`config.mk`:
```
export PLATFORM = asap7
export DESIGN_NAME = apb_bridge_mslv
export DESIGN_NICKNAME = d
export VERILOG_FILES = /design/src/rtl/apb_bridge_mslv.sv
export SDC_FILE = /design/constraint.sdc
export NUM_CORES = 1
export LEC_CHECK = 0
export ABC_AREA = 0
export BUFFER_PORTS_ARGS = -buffer_cell BUFx2_ASAP7_75t_R
export CAP_MARGIN = 20
export CORE_MARGIN = 1
export CORE_UTILIZATION = 46
export CORNER = BC
export DETAILED_ROUTE_END_ITERATION = 10
export PLACE_DENSITY = 0.84
export REMOVE_ABC_BUFFERS = 1
export SYNTH_ARGS = -nofsm -noshare
export SYNTH_HDL_FRONTEND = slang
export SYNTH_SLANG_ARGS = --single-unit
```
`constraint.sdc`:
```
# times in ps, capacitances in fF
create_clock -name hclk -period 360 [get_ports hclk]
set_input_delay 18 -clock hclk [delete_from_list [all_inputs] [get_ports hclk]]
set_output_delay 18 -clock hclk [all_outputs]
set_load 3 [all_outputs]
```
`src/rtl/apb_bridge_mslv.sv`:
```
// ============================================================================
// Module   : apb_bridge_mslv
// Function : AHB-to-APB bridge with address decode onto NUM_SLV APB slaves,
//            error response for unmapped addresses and an optional wait timeout.
// Revision : 1.0
// ============================================================================
`default_nettype none

module apb_bridge_mslv #(
    parameter int                    NUM_SLV       = 9,
    parameter logic [NUM_SLV*32-1:0] SLV_BASE      = {32'h40031000, 32'h40021000,
                                                      32'h4001A000, 32'h40017000,
                                                      32'h40018000, 32'h40019000,
                                                      32'h40016000, 32'h40011000,
                                                      32'h40015000},
    parameter int                    SLV_SIZE_LOG2 = 12,
    parameter int                    TIMEOUT       = 0
) (
    input  logic                  hclk,
    input  logic                  hrst,
    input  logic                  harb_apb_hsel,
    input  logic [31:0]           harb_xx_haddr,
    input  logic                  harb_xx_hwrite,
    input  logic [31:0]           harb_xx_hwdata,
    output logic [31:0]           apb_harb_hrdata,
    output logic                  apb_harb_hready,
    output logic [1:0]            apb_harb_hresp,
    output logic [31:0]           apb_xx_paddr,
    output logic                  apb_xx_pwrite,
    output logic [31:0]           apb_xx_pwdata,
    output logic                  apb_xx_penable,
    output logic [NUM_SLV-1:0]    psel_sx,
    input  logic [NUM_SLV*32-1:0] prdata_sx,
    input  logic [NUM_SLV-1:0]    pready_sx,
    input  logic [NUM_SLV-1:0]    pslverr_sx
);

    localparam int         C_TAG_W = 32 - SLV_SIZE_LOG2;
    localparam logic [7:0] C_TMO   = 8'(TIMEOUT);
    localparam logic [1:0] C_OKAY  = 2'b00;
    localparam logic [1:0] C_ERROR = 2'b01;

    typedef enum logic [2:0] {
        S_IDLE   = 3'd0,
        S_LATCH  = 3'd1,
        S_SETUP  = 3'd2,
        S_ACCESS = 3'd3,
        S_ERR1   = 3'd4,
        S_ERR2   = 3'd5
    } state_t;

    state_t      state_q, state_d;
    logic [31:0] paddr_q, paddr_d;
    logic        pwrite_q, pwrite_d;
    logic [31:0] pwdata_q, pwdata_d;
    logic [7:0]  wait_cnt_q, wait_cnt_d;

    logic [NUM_SLV-1:0] w_hit_oh;
    logic               w_hit_vld;
    logic [31:0]        w_sel_prdata;
    logic               w_sel_pready;
    logic               w_sel_pslverr;

    // Scan from the top index down so the lowest matching slot overrides.
    always_comb begin
        w_hit_oh      = '0;
        w_hit_vld     = 1'b0;
        w_sel_prdata  = 32'h0;
        w_sel_pready  = 1'b0;
        w_sel_pslverr = 1'b0;
        for (int i = NUM_SLV - 1; i >= 0; i--) begin
            if (paddr_q[31:SLV_SIZE_LOG2] == SLV_BASE[32*i+SLV_SIZE_LOG2 +: C_TAG_W]) begin
                w_hit_oh      = '0;
                w_hit_oh[i]   = 1'b1;
                w_hit_vld     = 1'b1;
                w_sel_prdata  = prdata_sx[32*i +: 32];
                w_sel_pready  = pready_sx[i];
                w_sel_pslverr = pslverr_sx[i];
            end
        end
    end

    always_comb begin
        state_d         = state_q;
        paddr_d         = paddr_q;
        pwrite_d        = pwrite_q;
        pwdata_d        = pwdata_q;
        wait_cnt_d      = wait_cnt_q;
        psel_sx         = '0;
        apb_xx_penable  = 1'b0;
        apb_harb_hready = 1'b0;
        apb_harb_hresp  = C_OKAY;
        apb_harb_hrdata = 32'h0;

        case (state_q)
            S_IDLE: begin
                apb_harb_hready = 1'b1;
            end
            S_LATCH: begin
                pwdata_d = harb_xx_hwdata;
                state_d  = S_SETUP;
            end
            S_SETUP: begin
                psel_sx    = w_hit_oh;
                wait_cnt_d = 8'h0;
                state_d    = w_hit_vld ? S_ACCESS : S_ERR1;
            end
            S_ACCESS: begin
                psel_sx        = w_hit_oh;
                apb_xx_penable = 1'b1;
                if (w_sel_pready) begin
                    if (w_sel_pslverr) begin
                        state_d = S_ERR1;
                    end else begin
                        apb_harb_hready = 1'b1;
                        if (!pwrite_q) begin
                            apb_harb_hrdata = w_sel_prdata;
                        end
                        state_d = S_IDLE;
                    end
                end else begin
                    wait_cnt_d = wait_cnt_q + 8'd1;
                    if ((C_TMO != 8'd0) && (wait_cnt_d == C_TMO)) begin
                        state_d = S_ERR1;
                    end
                end
            end
            S_ERR1: begin
                apb_harb_hresp = C_ERROR;
                state_d        = S_ERR2;
            end
            S_ERR2: begin
                apb_harb_hresp  = C_ERROR;
                apb_harb_hready = 1'b1;
                state_d         = S_IDLE;
            end
            default: begin
                state_d = S_IDLE;
            end
        endcase

        // Any state that signals ready can take the next transfer; this
        // overrides the IDLE fall-back chosen above.
        if (apb_harb_hready && harb_apb_hsel) begin
            paddr_d  = harb_xx_haddr;
            pwrite_d = harb_xx_hwrite;
            state_d  = harb_xx_hwrite ? S_LATCH : S_SETUP;
        end
    end

    always_ff @(posedge hclk or posedge hrst) begin
        if (hrst) begin
            state_q    <= S_IDLE;
            paddr_q    <= 32'h0;
            pwrite_q   <= 1'b0;
            pwdata_q   <= 32'h0;
            wait_cnt_q <= 8'h0;
        end else begin
            state_q    <= state_d;
            paddr_q    <= paddr_d;
            pwrite_q   <= pwrite_d;
            pwdata_q   <= pwdata_d;
            wait_cnt_q <= wait_cnt_d;
        end
    end

    assign apb_xx_paddr  = paddr_q;
    assign apb_xx_pwrite = pwrite_q;
    assign apb_xx_pwdata = pwdata_q;

endmodule

`default_nettype wire

```
==> impl_results.md, run 1 <==
* Status: finished, violations left
* Total routed wirelength at 4320 µm
* M2 usage at 0.362
* Xor/xnor share of the synthesized area at 0
* Crit path cell chain: NAND2x1 -> OR5x2 -> OR5x1 -> AO222x2 -> AOI221x1 -> OA21x2 -> AND4x2 -> BUFx12f -> OA211x2 -> BUFx6f
* Async SR Flop Fraction at 1.00
* Dpl hpwl at 3300 µm
* Worst VDD drop at 1.68 mV
* Setup-failing EPs final at 20
* Chip width at 16.6 µm
* Synth cell count leaders: OA21x2 (111), AO221x1 (92), INVx1 (69), DFFASRHQNx1 (68), AND2x2 (63)
* Critical path class: reg -> out
* Leak pwr at 103 nW
* Final Hold Viols at 0
* Reg-to-reg slack, setup at 22 ps
* First-pass GRT wire length at 6140 µm
* Clock Root Buffer: BUFx4
* Clk_skew at 3.20 ps
* Synth area leaders: DFFASRHQNx1 (26%), AO221x1 (14%), OA21x2 (12%)
* Crit path to: apb_harb_hrdata[29]
* Switching Power at 0.165 mW
* Slew @ Worst Pin at 236 ps
* Gpl congestion at 0.717
* Share of total power in the clock network at 0.422
* CP max stage cell: DFFASRHQNx1
* Layout cell share with drive strength beyond 1 at 0.688
* DRT iter0 DRCs at 262
* Critical Path Source: apb_xx_paddr[18]
* Combinational family with the most area after synthesis: compound AO/OA/AOI/OAI gates
* Cells on worst reg2reg path at 11
* Switching share of power at 0.309
* Tmin final at 368 ps
* Max clock buf depth at 2
* Layout area overhead at 53.4%
* Clk Latency, worst-skew pair at 47 ps
* Simple-Gate Fraction of Synth Area at 0.168
* Via count at 11700
* Post-place instance area at 135 µm²
* Crit path launch type: register
* Synth unique cells at 45
* Area of the core at 208 µm²
* Syn Area/Cell at 0.131 µm²
* Violated checks: setup timing
* Setup WS post-layout at -7.99 ps
* I/O Buffers at 482
* # diodes at 0
* H-tree depth at 3
* Reg2reg end: apb_xx_paddr[13]
* Synth warn at 1
* Compound-Gate Fraction of Synth Area at 0.472
* Data arrival time of the worst path at 350 ps
* Cells after DPL at 1351
* Placement Setup Slack at 23.7 ps
* Crit end category: output port
* Vias per cell at 7.81
* Reg-to-Reg Start: apb_xx_paddr[16]
* Cell with the most instances after synthesis: OA21x2
* Slew margin rel. at 0.263
* Post-synthesis adder-cell area fraction at 0
* CTS tree: done
* Max Slew Vio Count at 0
* Clock Pin Slew Worst Setup and Hold Paths at 18 ps
* PD cells at 3570 nW/µm²
* Post-DRT Antenna Nets at 0
* Worst EP required at 342 ps
* Synthesized cell area at 97.8 µm²
* Final Non-Filler Cells at 1495
* Post-synth top area cell: DFFASRHQNx1
* Num rows at 53
* DIE HEIGHT at 16.6 µm
* Yosys reg bits at 68
* Share of the synthesized area in the top cell type at 0.264
* Comb power frac at 0.288
* Total CTS buffers at 9
* RSZ-0062 raised after global routing: yes
* GRT Max-Usage Layer: M2
* Total grt overflow at 0
* Drt wl/cell at 2.89 µm
* Clk sink count at 68
* GRT M3 Usage at 0.333
* Main flop type after synthesis: DFFASRHQNx1
* Die Area at 275 µm²
* DRC at 0
* Largest stage delay on the critical path at 49 ps
* Initial core utilization at 0.470
* Sequential area share after synthesis at 0.264
* Sequential share of power at 0.289
* Min-delay worst type: in -> reg
* Final setup TNS at -76.3 ps
* Drt pass-1 iters at 4
* I/O Pins at 484
* Global-route track usage on M4 at 0.114
* Max Cap Viol at 0
* Vias in the first global route at 10700
* Internal at 0.370 mW
* Final-stage net count at 1758
* FMAX at 2720 MHz
* Design area at 150 µm²
* Total track usage at 0.179
* Final period utilization at 1.02
* Largest net degree at the start of global routing at 69
* Synth Instances at 746
* Worst-path fanout max at 16
==> stage by stage <==
stage	utilization	hold slack, ps	power, mW
floorplan	-	21.1	0.190
global placement	0.650	34.5	0.285
detailed placement	0.650	34.6	0.286
CTS	0.706	5.18	0.530
global route	0.721	4.15	0.547
finish	0.721	6.19	0.535
==> cells by family after synthesis <==
family,count (synthesis)
buffers and inverters,147
DFF,68
and+or+nand+nor,174
other,2
AOI/OAI and AO/OA,355
==> layout by cell type (no fill, tap or decap), drive strengths merged, types with 4 or more instances in the layout <==
cell type	count
BUF	641
OA21	112
AO221	94
INV	81
DFFASRHQN	68
TIEHI	68
AND2	63
AO21	59
OR2	35
AO211	34
OA211	24
AND4	23
AND3	14
AO222	12
NAND2	12
NOR2	9
AOI21	6
AOI221	5
OR5	5
AND5	5
OR4	4
==> registers in the layout (all words and copies together) (netlist names) <==
name and flops:
apb_xx_pwdata 32, state_q 3, apb_xx_pwrite 1, apb_xx_paddr 32
==> worst min-delay path by stage <==
stage                                   from           endpoint  slack, ps  cells after the start
after floorplan               harb_xx_hwrite      apb_xx_pwrite         21                      2
after global placement      harb_xx_haddr[8]    apb_xx_paddr[8]         34                      2
after detailed placement    harb_xx_haddr[8]    apb_xx_paddr[8]         35                      2
after CTS                  harb_xx_hwdata[5]   apb_xx_pwdata[5]          5                      4
after global routing      harb_xx_hwdata[22]  apb_xx_pwdata[22]          4                      4
final                     harb_xx_hwdata[22]  apb_xx_pwdata[22]          6                      4
==> area by class of cell <==
type	instances	area [µm²]
multi-input cells	530	63.3
fillers	985	57.9
repair buffers	629	49.3
flip-flops and latches	68	25.8
inverters	77	3.56
well taps	106	3.09
tie cells	69	3.02
clock buffers	12	1.56
clock inverters	4	0.350
==> critical path, delay by kind of cell, from the launching register on <==
kind	cells	cell delay, ps
simple gates	4	125
compound gates	4	89
flops	1	49
buf+inv	2	30
==> repair_timing <==
action                                  in CTS  in global routing
endpoints found under the setup margin      32                 32
cloned                                       1                  1
setup buffers                               19                  9
hold buffers                                98                  0
pin swaps                                    7                  7
gates resized for setup                     30                 53
hold endpoints to repair                    67                  0
==> routing by layer <==
| metal | wire length, µm | up-vias | part of all wire |
|---|---|---|---|
| M4 | 915 | 287 | 0.21 |
| M2 | 1190 | 5859 | 0.27 |
| M7 | 0 | - | 0 |
| M6 | 14 | 4 | 0.0032 |
| M1 | - | 4059 | - |
| M3 | 1900 | 1458 | 0.44 |
| M5 | 305 | 8 | 0.071 |
==> power groups by stage <==
stage / clock [mW] / sequential (mW) / combinational [mW]
after floorplan: 0 / 0.159 / 0.0305
after global placement: 0 / 0.159 / 0.126
after detailed placement: 0 / 0.159 / 0.127
after CTS: 0.224 / 0.155 / 0.151
after global routing: 0.233 / 0.155 / 0.159
final: 0.226 / 0.155 / 0.154
(Power assumes the default switching activity.)
==> inputs of run 2 (changes only) <==
ABC_AREA = 1   (was 0)
CORE_UTILIZATION = 47   (was 46)
PLACE_DENSITY = 0.83   (was 0.84)
==> impl_results.md, run 2 <==
* Synth cell count leaders: NAND2x1 (121), OA21x2 (100), INVx1 (89), OAI21x1 (78), DFFASRHQNx1 (68) (was OA21x2 (111), AO221x1 (92), INVx1 (69), DFFASRHQNx1 (68), AND2x2 (63))
* Crit end category: output port (unchanged)
* Max clock buf depth at 2 (unchanged)
* Setup WS post-layout at -11.0 ps (was -7.99 ps)
* Setup-failing EPs final at 20 (unchanged)
* Share of the synthesized area in the top cell type at 0.237 (was 0.264)
* Clock Root Buffer: BUFx4 (unchanged)
* DIE HEIGHT at 17.2 µm (was 16.6 µm)
* Post-DRT Antenna Nets at 0 (unchanged)
* Chip width at 17.2 µm (was 16.6 µm)
* DRT iter0 DRCs at 287 (was 262)
* Buf/Inv on CP at 3 (was 2)
* Placement Setup Slack at 18.3 ps (was 23.7 ps)
* CP dominant cell by count: NOR2x2
* Cell family with most CP delay: simple AND/OR/NAND/NOR gates (unchanged)
* Synth area leaders: DFFASRHQNx1 (24%), NAND2x1 (9.7%), OA21x2 (9.4%) (was DFFASRHQNx1 (26%), AO221x1 (14%), OA21x2 (12%))
* Clock Pin Slew Worst Setup and Hold Paths at 18 ps (about the same)
* Cell with the most instances after synthesis: NAND2x1 (was OA21x2)
* Async SR Flop Fraction at 1.00 (unchanged)
* Die Area at 297 µm² (was 275 µm²)
* Critical path class: reg -> out (unchanged)
* Final-stage net count at 1895 (was 1758)
* Layout cell share with drive strength beyond 1 at 0.536 (was 0.688)
* Drt wl/cell at 2.69 µm (was 2.89 µm)
* Total CTS buffers at 9 (unchanged)
* Dpl hpwl at 3220 µm (was 3300 µm)
* Total track usage at 0.170 (was 0.179)
* Clk sink count at 68 (unchanged)
* Syn Area/Cell at 0.127 µm² (was 0.131 µm²)
* Yosys reg bits at 68 (unchanged)
* Most frequent cells in the layout: BUFx2 (603), NAND2x1 (119), OA21x2 (100) (was BUFx2 (548), OA21x2 (112), AO221x1 (92))
* Min-delay worst type: in -> reg (unchanged)
* Total routed wirelength at 4410 µm (was 4320 µm)
* Vias per cell at 7.36 (was 7.81)
* Total grt overflow at 0 (unchanged)
* CTS tree: done (unchanged)
* H-tree depth at 3 (unchanged)
* Layout area overhead at 48.5% (was 53.4%)
* Worst VDD drop at 6.30 mV (was 1.68 mV)
* Post-synth top area cell: DFFASRHQNx1 (unchanged)
* Num rows at 56 (was 53)
* Clk Latency, worst-skew pair at 48 ps (was 47 ps)
* Max Cap Viol at 0 (unchanged)
* Tot Pwr at 2.23 mW (was 0.535 mW)
* Sequential area share after synthesis at 0.237 (was 0.264)
* Crit path cell chain: NAND2x1 -> NOR2x2 -> NAND2x2 -> NOR2x2 -> INVx2 -> NOR2x2 -> NOR2x2 -> BUFx10 -> OAI21x1 -> AOI21x1 -> OAI21x1 -> NOR3x1 -> BUFx3 (was NAND2x1 -> OR5x2 -> OR5x1 -> AO222x2 -> AOI221x1 -> OA21x2 -> AND4x2 -> BUFx12f -> OA211x2 -> BUFx6f)
* Clk_skew at 3.83 ps (was 3.20 ps)
* Synthesized cell area at 109 µm² (was 97.8 µm²)
* Initial core utilization at 0.475 (was 0.470)
* Vias in the first global route at 11300 (was 10700)
* First-pass GRT wire length at 6350 µm (was 6140 µm)
* Final period utilization at 1.03 (was 1.02)
* PD cells at 13700 nW/µm² (was 3570 nW/µm²)
* Via count at 12000 (was 11700)
* Slew margin rel. at 0.290 (was 0.263)
* Drt pass-1 iters at 4 (unchanged)
* I/O Buffers at 482 (unchanged)
* Leak pwr at 97.4 nW (was 103 nW)
* Area of the core at 229 µm² (was 208 µm²)
* Violated checks: setup timing (unchanged)
* Synth Instances at 857 (was 746)
* Max Slew Vio Count at 0 (unchanged)
* Slew @ Worst Pin at 227 ps (was 236 ps)
* Gpl congestion at 0.619 (was 0.717)
* Commonest non-fill, non-tap cell in the layout: BUFx2 (unchanged)
* FMAX at 2700 MHz (was 2720 MHz)
* Worst EP required at 342 ps (about the same)
* Crit path launch type: register (unchanged)
* Synth warn at 1 (unchanged)
* Largest stage delay on the critical path at 52 ps (was 49 ps)
* WHS at 5.58 ps (was 6.19 ps)
* Largest net degree at the start of global routing at 69 (unchanged)
* DRC at 0 (unchanged)
* I/O Pins at 484 (unchanged)
* RSZ-0062 raised after global routing: yes (unchanged)
* Main flop type after synthesis: DFFASRHQNx1 (unchanged)
* CP max stage cell: DFFASRHQNx1 (unchanged)
* Final setup TNS at -105 ps (was -76.3 ps)
* Data arrival time of the worst path at 353 ps (was 350 ps)
* Worst-path fanout max at 33 (was 16)
* Final Hold Viols at 0 (unchanged)
* Status: finished, violations left (unchanged)
* # diodes at 0 (unchanged)
* Tmin final at 371 ps (was 368 ps)
* Synth unique cells at 30 (was 45)
run 2: worst paths after layout:
check	endpoint	slack, ps	cells after the start	startpoint
max in group asynchronous	apb_xx_pwdata[23]	296	2	hrst
setup reg to reg	apb_xx_paddr[22]	18	16	apb_xx_paddr[28]
hold / removal	apb_xx_pwrite	6	4	harb_xx_hwrite
hold reg to reg	apb_xx_paddr[1]	47	2	apb_xx_paddr[1]
setup / recovery	apb_harb_hrdata[24]	-11	13	apb_xx_paddr[28]
min in group asynchronous	apb_xx_pwdata[1]	23	2	hrst
run 2: area by class of cell:
cell class	instances	area (µm²)
fill	1067	67.6
clock inverter	3	0.248
timing repair buffer	665	50.9
tap	112	3.27
multi-input combinational	613	72.9
tie	69	3.02
inverter	95	4.29
clock buffer	12	1.40
sequential	68	25.8
run 2: worst register-to-register path, stage by stage, from the launching register on:
cell,delay (ps)
DFFASRHQNx1,52
NAND2x1,22
NOR2x2,16
NAND2x2,18
NOR2x2,19
BUFx3,21
NAND2x2,14
OAI21x1,14
AOI21x1,13
AOI21x1,11
OAI21x1,14
OAI21x1,16
BUFx3,18
BUFx3,18
BUFx6f,24
AO21x1,32
NAND2x1,8
run 2: report_power, final:
group / internal, mW / switching [mW]
sequential: 0.500 / 0.142
combinational: 0.651 / 0.727
clock: 0.0990 / 0.107
total: 1.25 / 0.975
run 2: stage by stage:
step,utilization,cell area (µm²),cells
2_1_floorplan,-,106,845
6_report,0.705,162,1637
3_3_place_gp,0.642,147,1467
3_5_place_dp,0.642,147,1467
5_1_grt,0.705,162,1637
4_1_cts,0.695,160,1620
run 2: cell families after synthesis:
kind of cell    after synthesis  share of synthesized area
simple gates                254                      0.259
buf+inv                     174                     0.0963
other cells                   2                   0.000803
compound gates              359                      0.408
flops                        68                      0.237
run 2: repair_timing:
item | in CTS | in global routing
gates resized for setup | 16 | 24
pin swaps | 4 | 10
gates cloned | 0 | 2
hold buffers | 129 | 0
setup buffers | 9 | 15
endpoints found under the setup margin | 37 | 37
endpoints found under the hold margin | 67 | 0
run 2: layer usage:
layer / part of all wire / wire length (µm) / global-route usage
M6: 0.00023 / 1 / 0
M2: 0.27 / 1200 / 0.336
M3: 0.47 / 2070 / 0.338
M5: 0.078 / 344 / 0.0771
M7: 0.00091 / 4 / 0.00152
M4: 0.18 / 788 / 0.0865
==> inputs of run 3 (changes only) <==
TNS_END_PERCENT = 50   (was unset)
==> impl_results.md, run 3 (same netlist as run 2, synthesis figures left out) <==
* Clk_skew at 3.54 ps (was 3.83 ps)
* Layout cell share with drive strength beyond 1 at 0.535 (was 0.536)
* Critical Path Source: apb_xx_paddr[16] (was apb_xx_paddr[28])
* Gpl congestion at 0.619 (unchanged)
* Total grt overflow at 0 (unchanged)
* Largest net degree at the start of global routing at 69 (unchanged)
* Chip width at 17.2 µm (unchanged)
* I/O Buffers at 482 (unchanged)
* Crit end category: output port (unchanged)
* Worst hold start: harb_xx_hwrite (unchanged)
* CP dominant cell by count: NOR2x2 (unchanged)
* Num rows at 56 (unchanged)
* Design area at 161 µm² (was 162 µm²)
* Drt wl/cell at 2.67 µm (was 2.69 µm)
* Min-delay worst type: in -> reg (unchanged)
* WHS at 5.22 ps (was 5.58 ps)
* Max clock buf depth at 2 (unchanged)
* Violated checks: setup timing (unchanged)
* Vias per cell at 7.32 (was 7.36)
* Die Area at 297 µm² (unchanged)
* Crit path launch type: register (unchanged)
* Clk sink count at 68 (unchanged)
* Slew margin rel. at 0.293 (was 0.290)
* Placement Setup Slack at 18.3 ps (unchanged)
* PD cells at 13600 nW/µm² (was 13700 nW/µm²)
* CTS tree: done (unchanged)
* Dpl hpwl at 3220 µm (unchanged)
* Final Hold Viols at 0 (unchanged)
* Leak pwr at 97.1 nW (was 97.4 nW)
* Total track usage at 0.170 (unchanged)
* FMAX at 2730 MHz (was 2700 MHz)
* Initial core utilization at 0.475 (unchanged)
* Slew @ Worst Pin at 226 ps (was 227 ps)
* Vias in the first global route at 11300 (unchanged)
* Post-DRT Antenna Nets at 0 (unchanged)
* Max Cap Viol at 0 (unchanged)
* Setup-failing EPs final at 12 (was 20)
* Cells on worst reg2reg path at 16 (unchanged)
* Clock Root Buffer: BUFx4 (unchanged)
* Reg2reg end: apb_xx_paddr[22] (unchanged)
* Most frequent cells in the layout: BUFx2 (603), NAND2x1 (119), OA21x2 (100) (unchanged)
* Fin util at 0.704 (was 0.705)
* Area of the core at 229 µm² (unchanged)
* Critical path class: reg -> out (unchanged)
* Via count at 12000 (about the same)
* H-tree depth at 3 (unchanged)
* Worst Hold Depth at 4 (unchanged)
* DIE HEIGHT at 17.2 µm (unchanged)
* Clock Pin Slew Worst Setup and Hold Paths at 18 ps (about the same)
* DRT iter0 DRCs at 286 (was 287)
* Reg-to-Reg Start: apb_xx_paddr[16] (was apb_xx_paddr[28])
* Total routed wirelength at 4360 µm (was 4410 µm)
* Setup WS post-layout at -6.55 ps (was -11.0 ps)
* Clk Latency, worst-skew pair at 47 ps (was 48 ps)
* DRC at 0 (unchanged)
* Worst EP required at 342 ps (about the same)
* Status: finished, violations left (unchanged)
* Final period utilization at 1.02 (was 1.03)
* Final-stage net count at 1892 (was 1895)
* Crit path cell chain: INVx2 -> NAND2x1 -> NOR2x1 -> NAND2x2 -> NOR2x2 -> INVx2 -> NOR2x2 -> NOR2x2 -> BUFx10 -> OAI21x1 -> AOI21x1 -> OAI21x1 -> NOR3x1 -> BUFx3 (was NAND2x1 -> NOR2x2 -> NAND2x2 -> NOR2x2 -> INVx2 -> NOR2x2 -> NOR2x2 -> BUFx10 -> OAI21x1 -> AOI21x1 -> OAI21x1 -> NOR3x1 -> BUFx3)
* Tmin final at 367 ps (was 371 ps)
* I/O Pins at 484 (unchanged)
* Worst VDD drop at 7.00 mV (was 6.30 mV)
* Hold Path End: apb_xx_pwrite (unchanged)
* # diodes at 0 (unchanged)
* Data arrival time of the worst path at 349 ps (was 353 ps)
* First-pass GRT wire length at 6350 µm (unchanged)
* CP max stage cell: DFFASRHQNx1 (unchanged)
* Largest stage delay on the critical path at 47 ps (was 52 ps)
* Commonest non-fill, non-tap cell in the layout: BUFx2 (unchanged)
* Post-place instance area at 147 µm² (unchanged)
* Layout area overhead at 48.1% (was 48.5%)
* Tot Pwr at 2.20 mW (was 2.23 mW)
* Total CTS buffers at 9 (unchanged)
* Worst-path fanout max at 33 (unchanged)
* RSZ-0062 raised after global routing: yes (unchanged)
* Drt pass-1 iters at 7 (was 4)
* Max Slew Vio Count at 0 (unchanged)
* Reg-to-reg slack, setup at 35 ps (was 18 ps)
## run 3: area by class of cell
type / instances / area, µm²
multi-input cells: 613 / 72.9
flip-flops and latches: 68 / 25.8
well taps: 112 / 3.27
repair buffers: 662 / 50.5
clock inverters: 3 / 0.248
inverters: 95 / 4.29
fillers: 1076 / 68.0
clock buffers: 12 / 1.40
tie cells: 69 / 3.02
## run 3: what timing repair did
item                                    CTS  global route
pin swaps                                 4            10
gates resized for setup                  16            25
hold buffers                            129             0
setup buffers                             9            13
endpoints found under the setup margin   37            37
cloned                                    0             1
hold endpoints to repair                 67             0
## run 3: per-layer routing
metal,global-route usage,wire [µm],up-vias
M2,0.336,1190,6103
M4,0.0865,790,289
M1,-,-,4300
M7,0.00152,4,-
M5,0.0771,356,4
M3,0.338,2010,1264
M6,0,1,2
## run 3: how the worst max path moves through the flow
stage	cells after the start	slack (ps)	end
2_1_floorplan	10	-159	apb_harb_hrdata[0]
3_3_place_gp	14	29	apb_harb_hrdata[4]
3_5_place_dp	14	18	apb_harb_hrdata[19]
4_1_cts	13	0.07	apb_harb_hrdata[19]
5_1_grt	13	-9	apb_harb_hrdata[24]
6_report	14	-7	apb_harb_hrdata[24]
## run 3: power by group
group / leakage [nW] / switching (mW) / internal (mW)
combinational: 87.8 / 0.717 / 0.632
clock: 1.29 / 0.106 / 0.0990
sequential: 8.06 / 0.141 / 0.500
## run 3: worst max-delay path: cells and delay by family (launching register included)
kind / cells / cell delay (ps)
flops: 1 / 47
simple gates: 7 / 99
compound gates: 3 / 48
buf+inv: 4 / 58
## run 3: per-stage QoR
stage               setup TNS, ps  instances
finish                      -40.7       1634
global route                 -160       1634
CTS                             0       1620
detailed placement              0       1467
global placement                0       1467
floorplan                  -10119        845
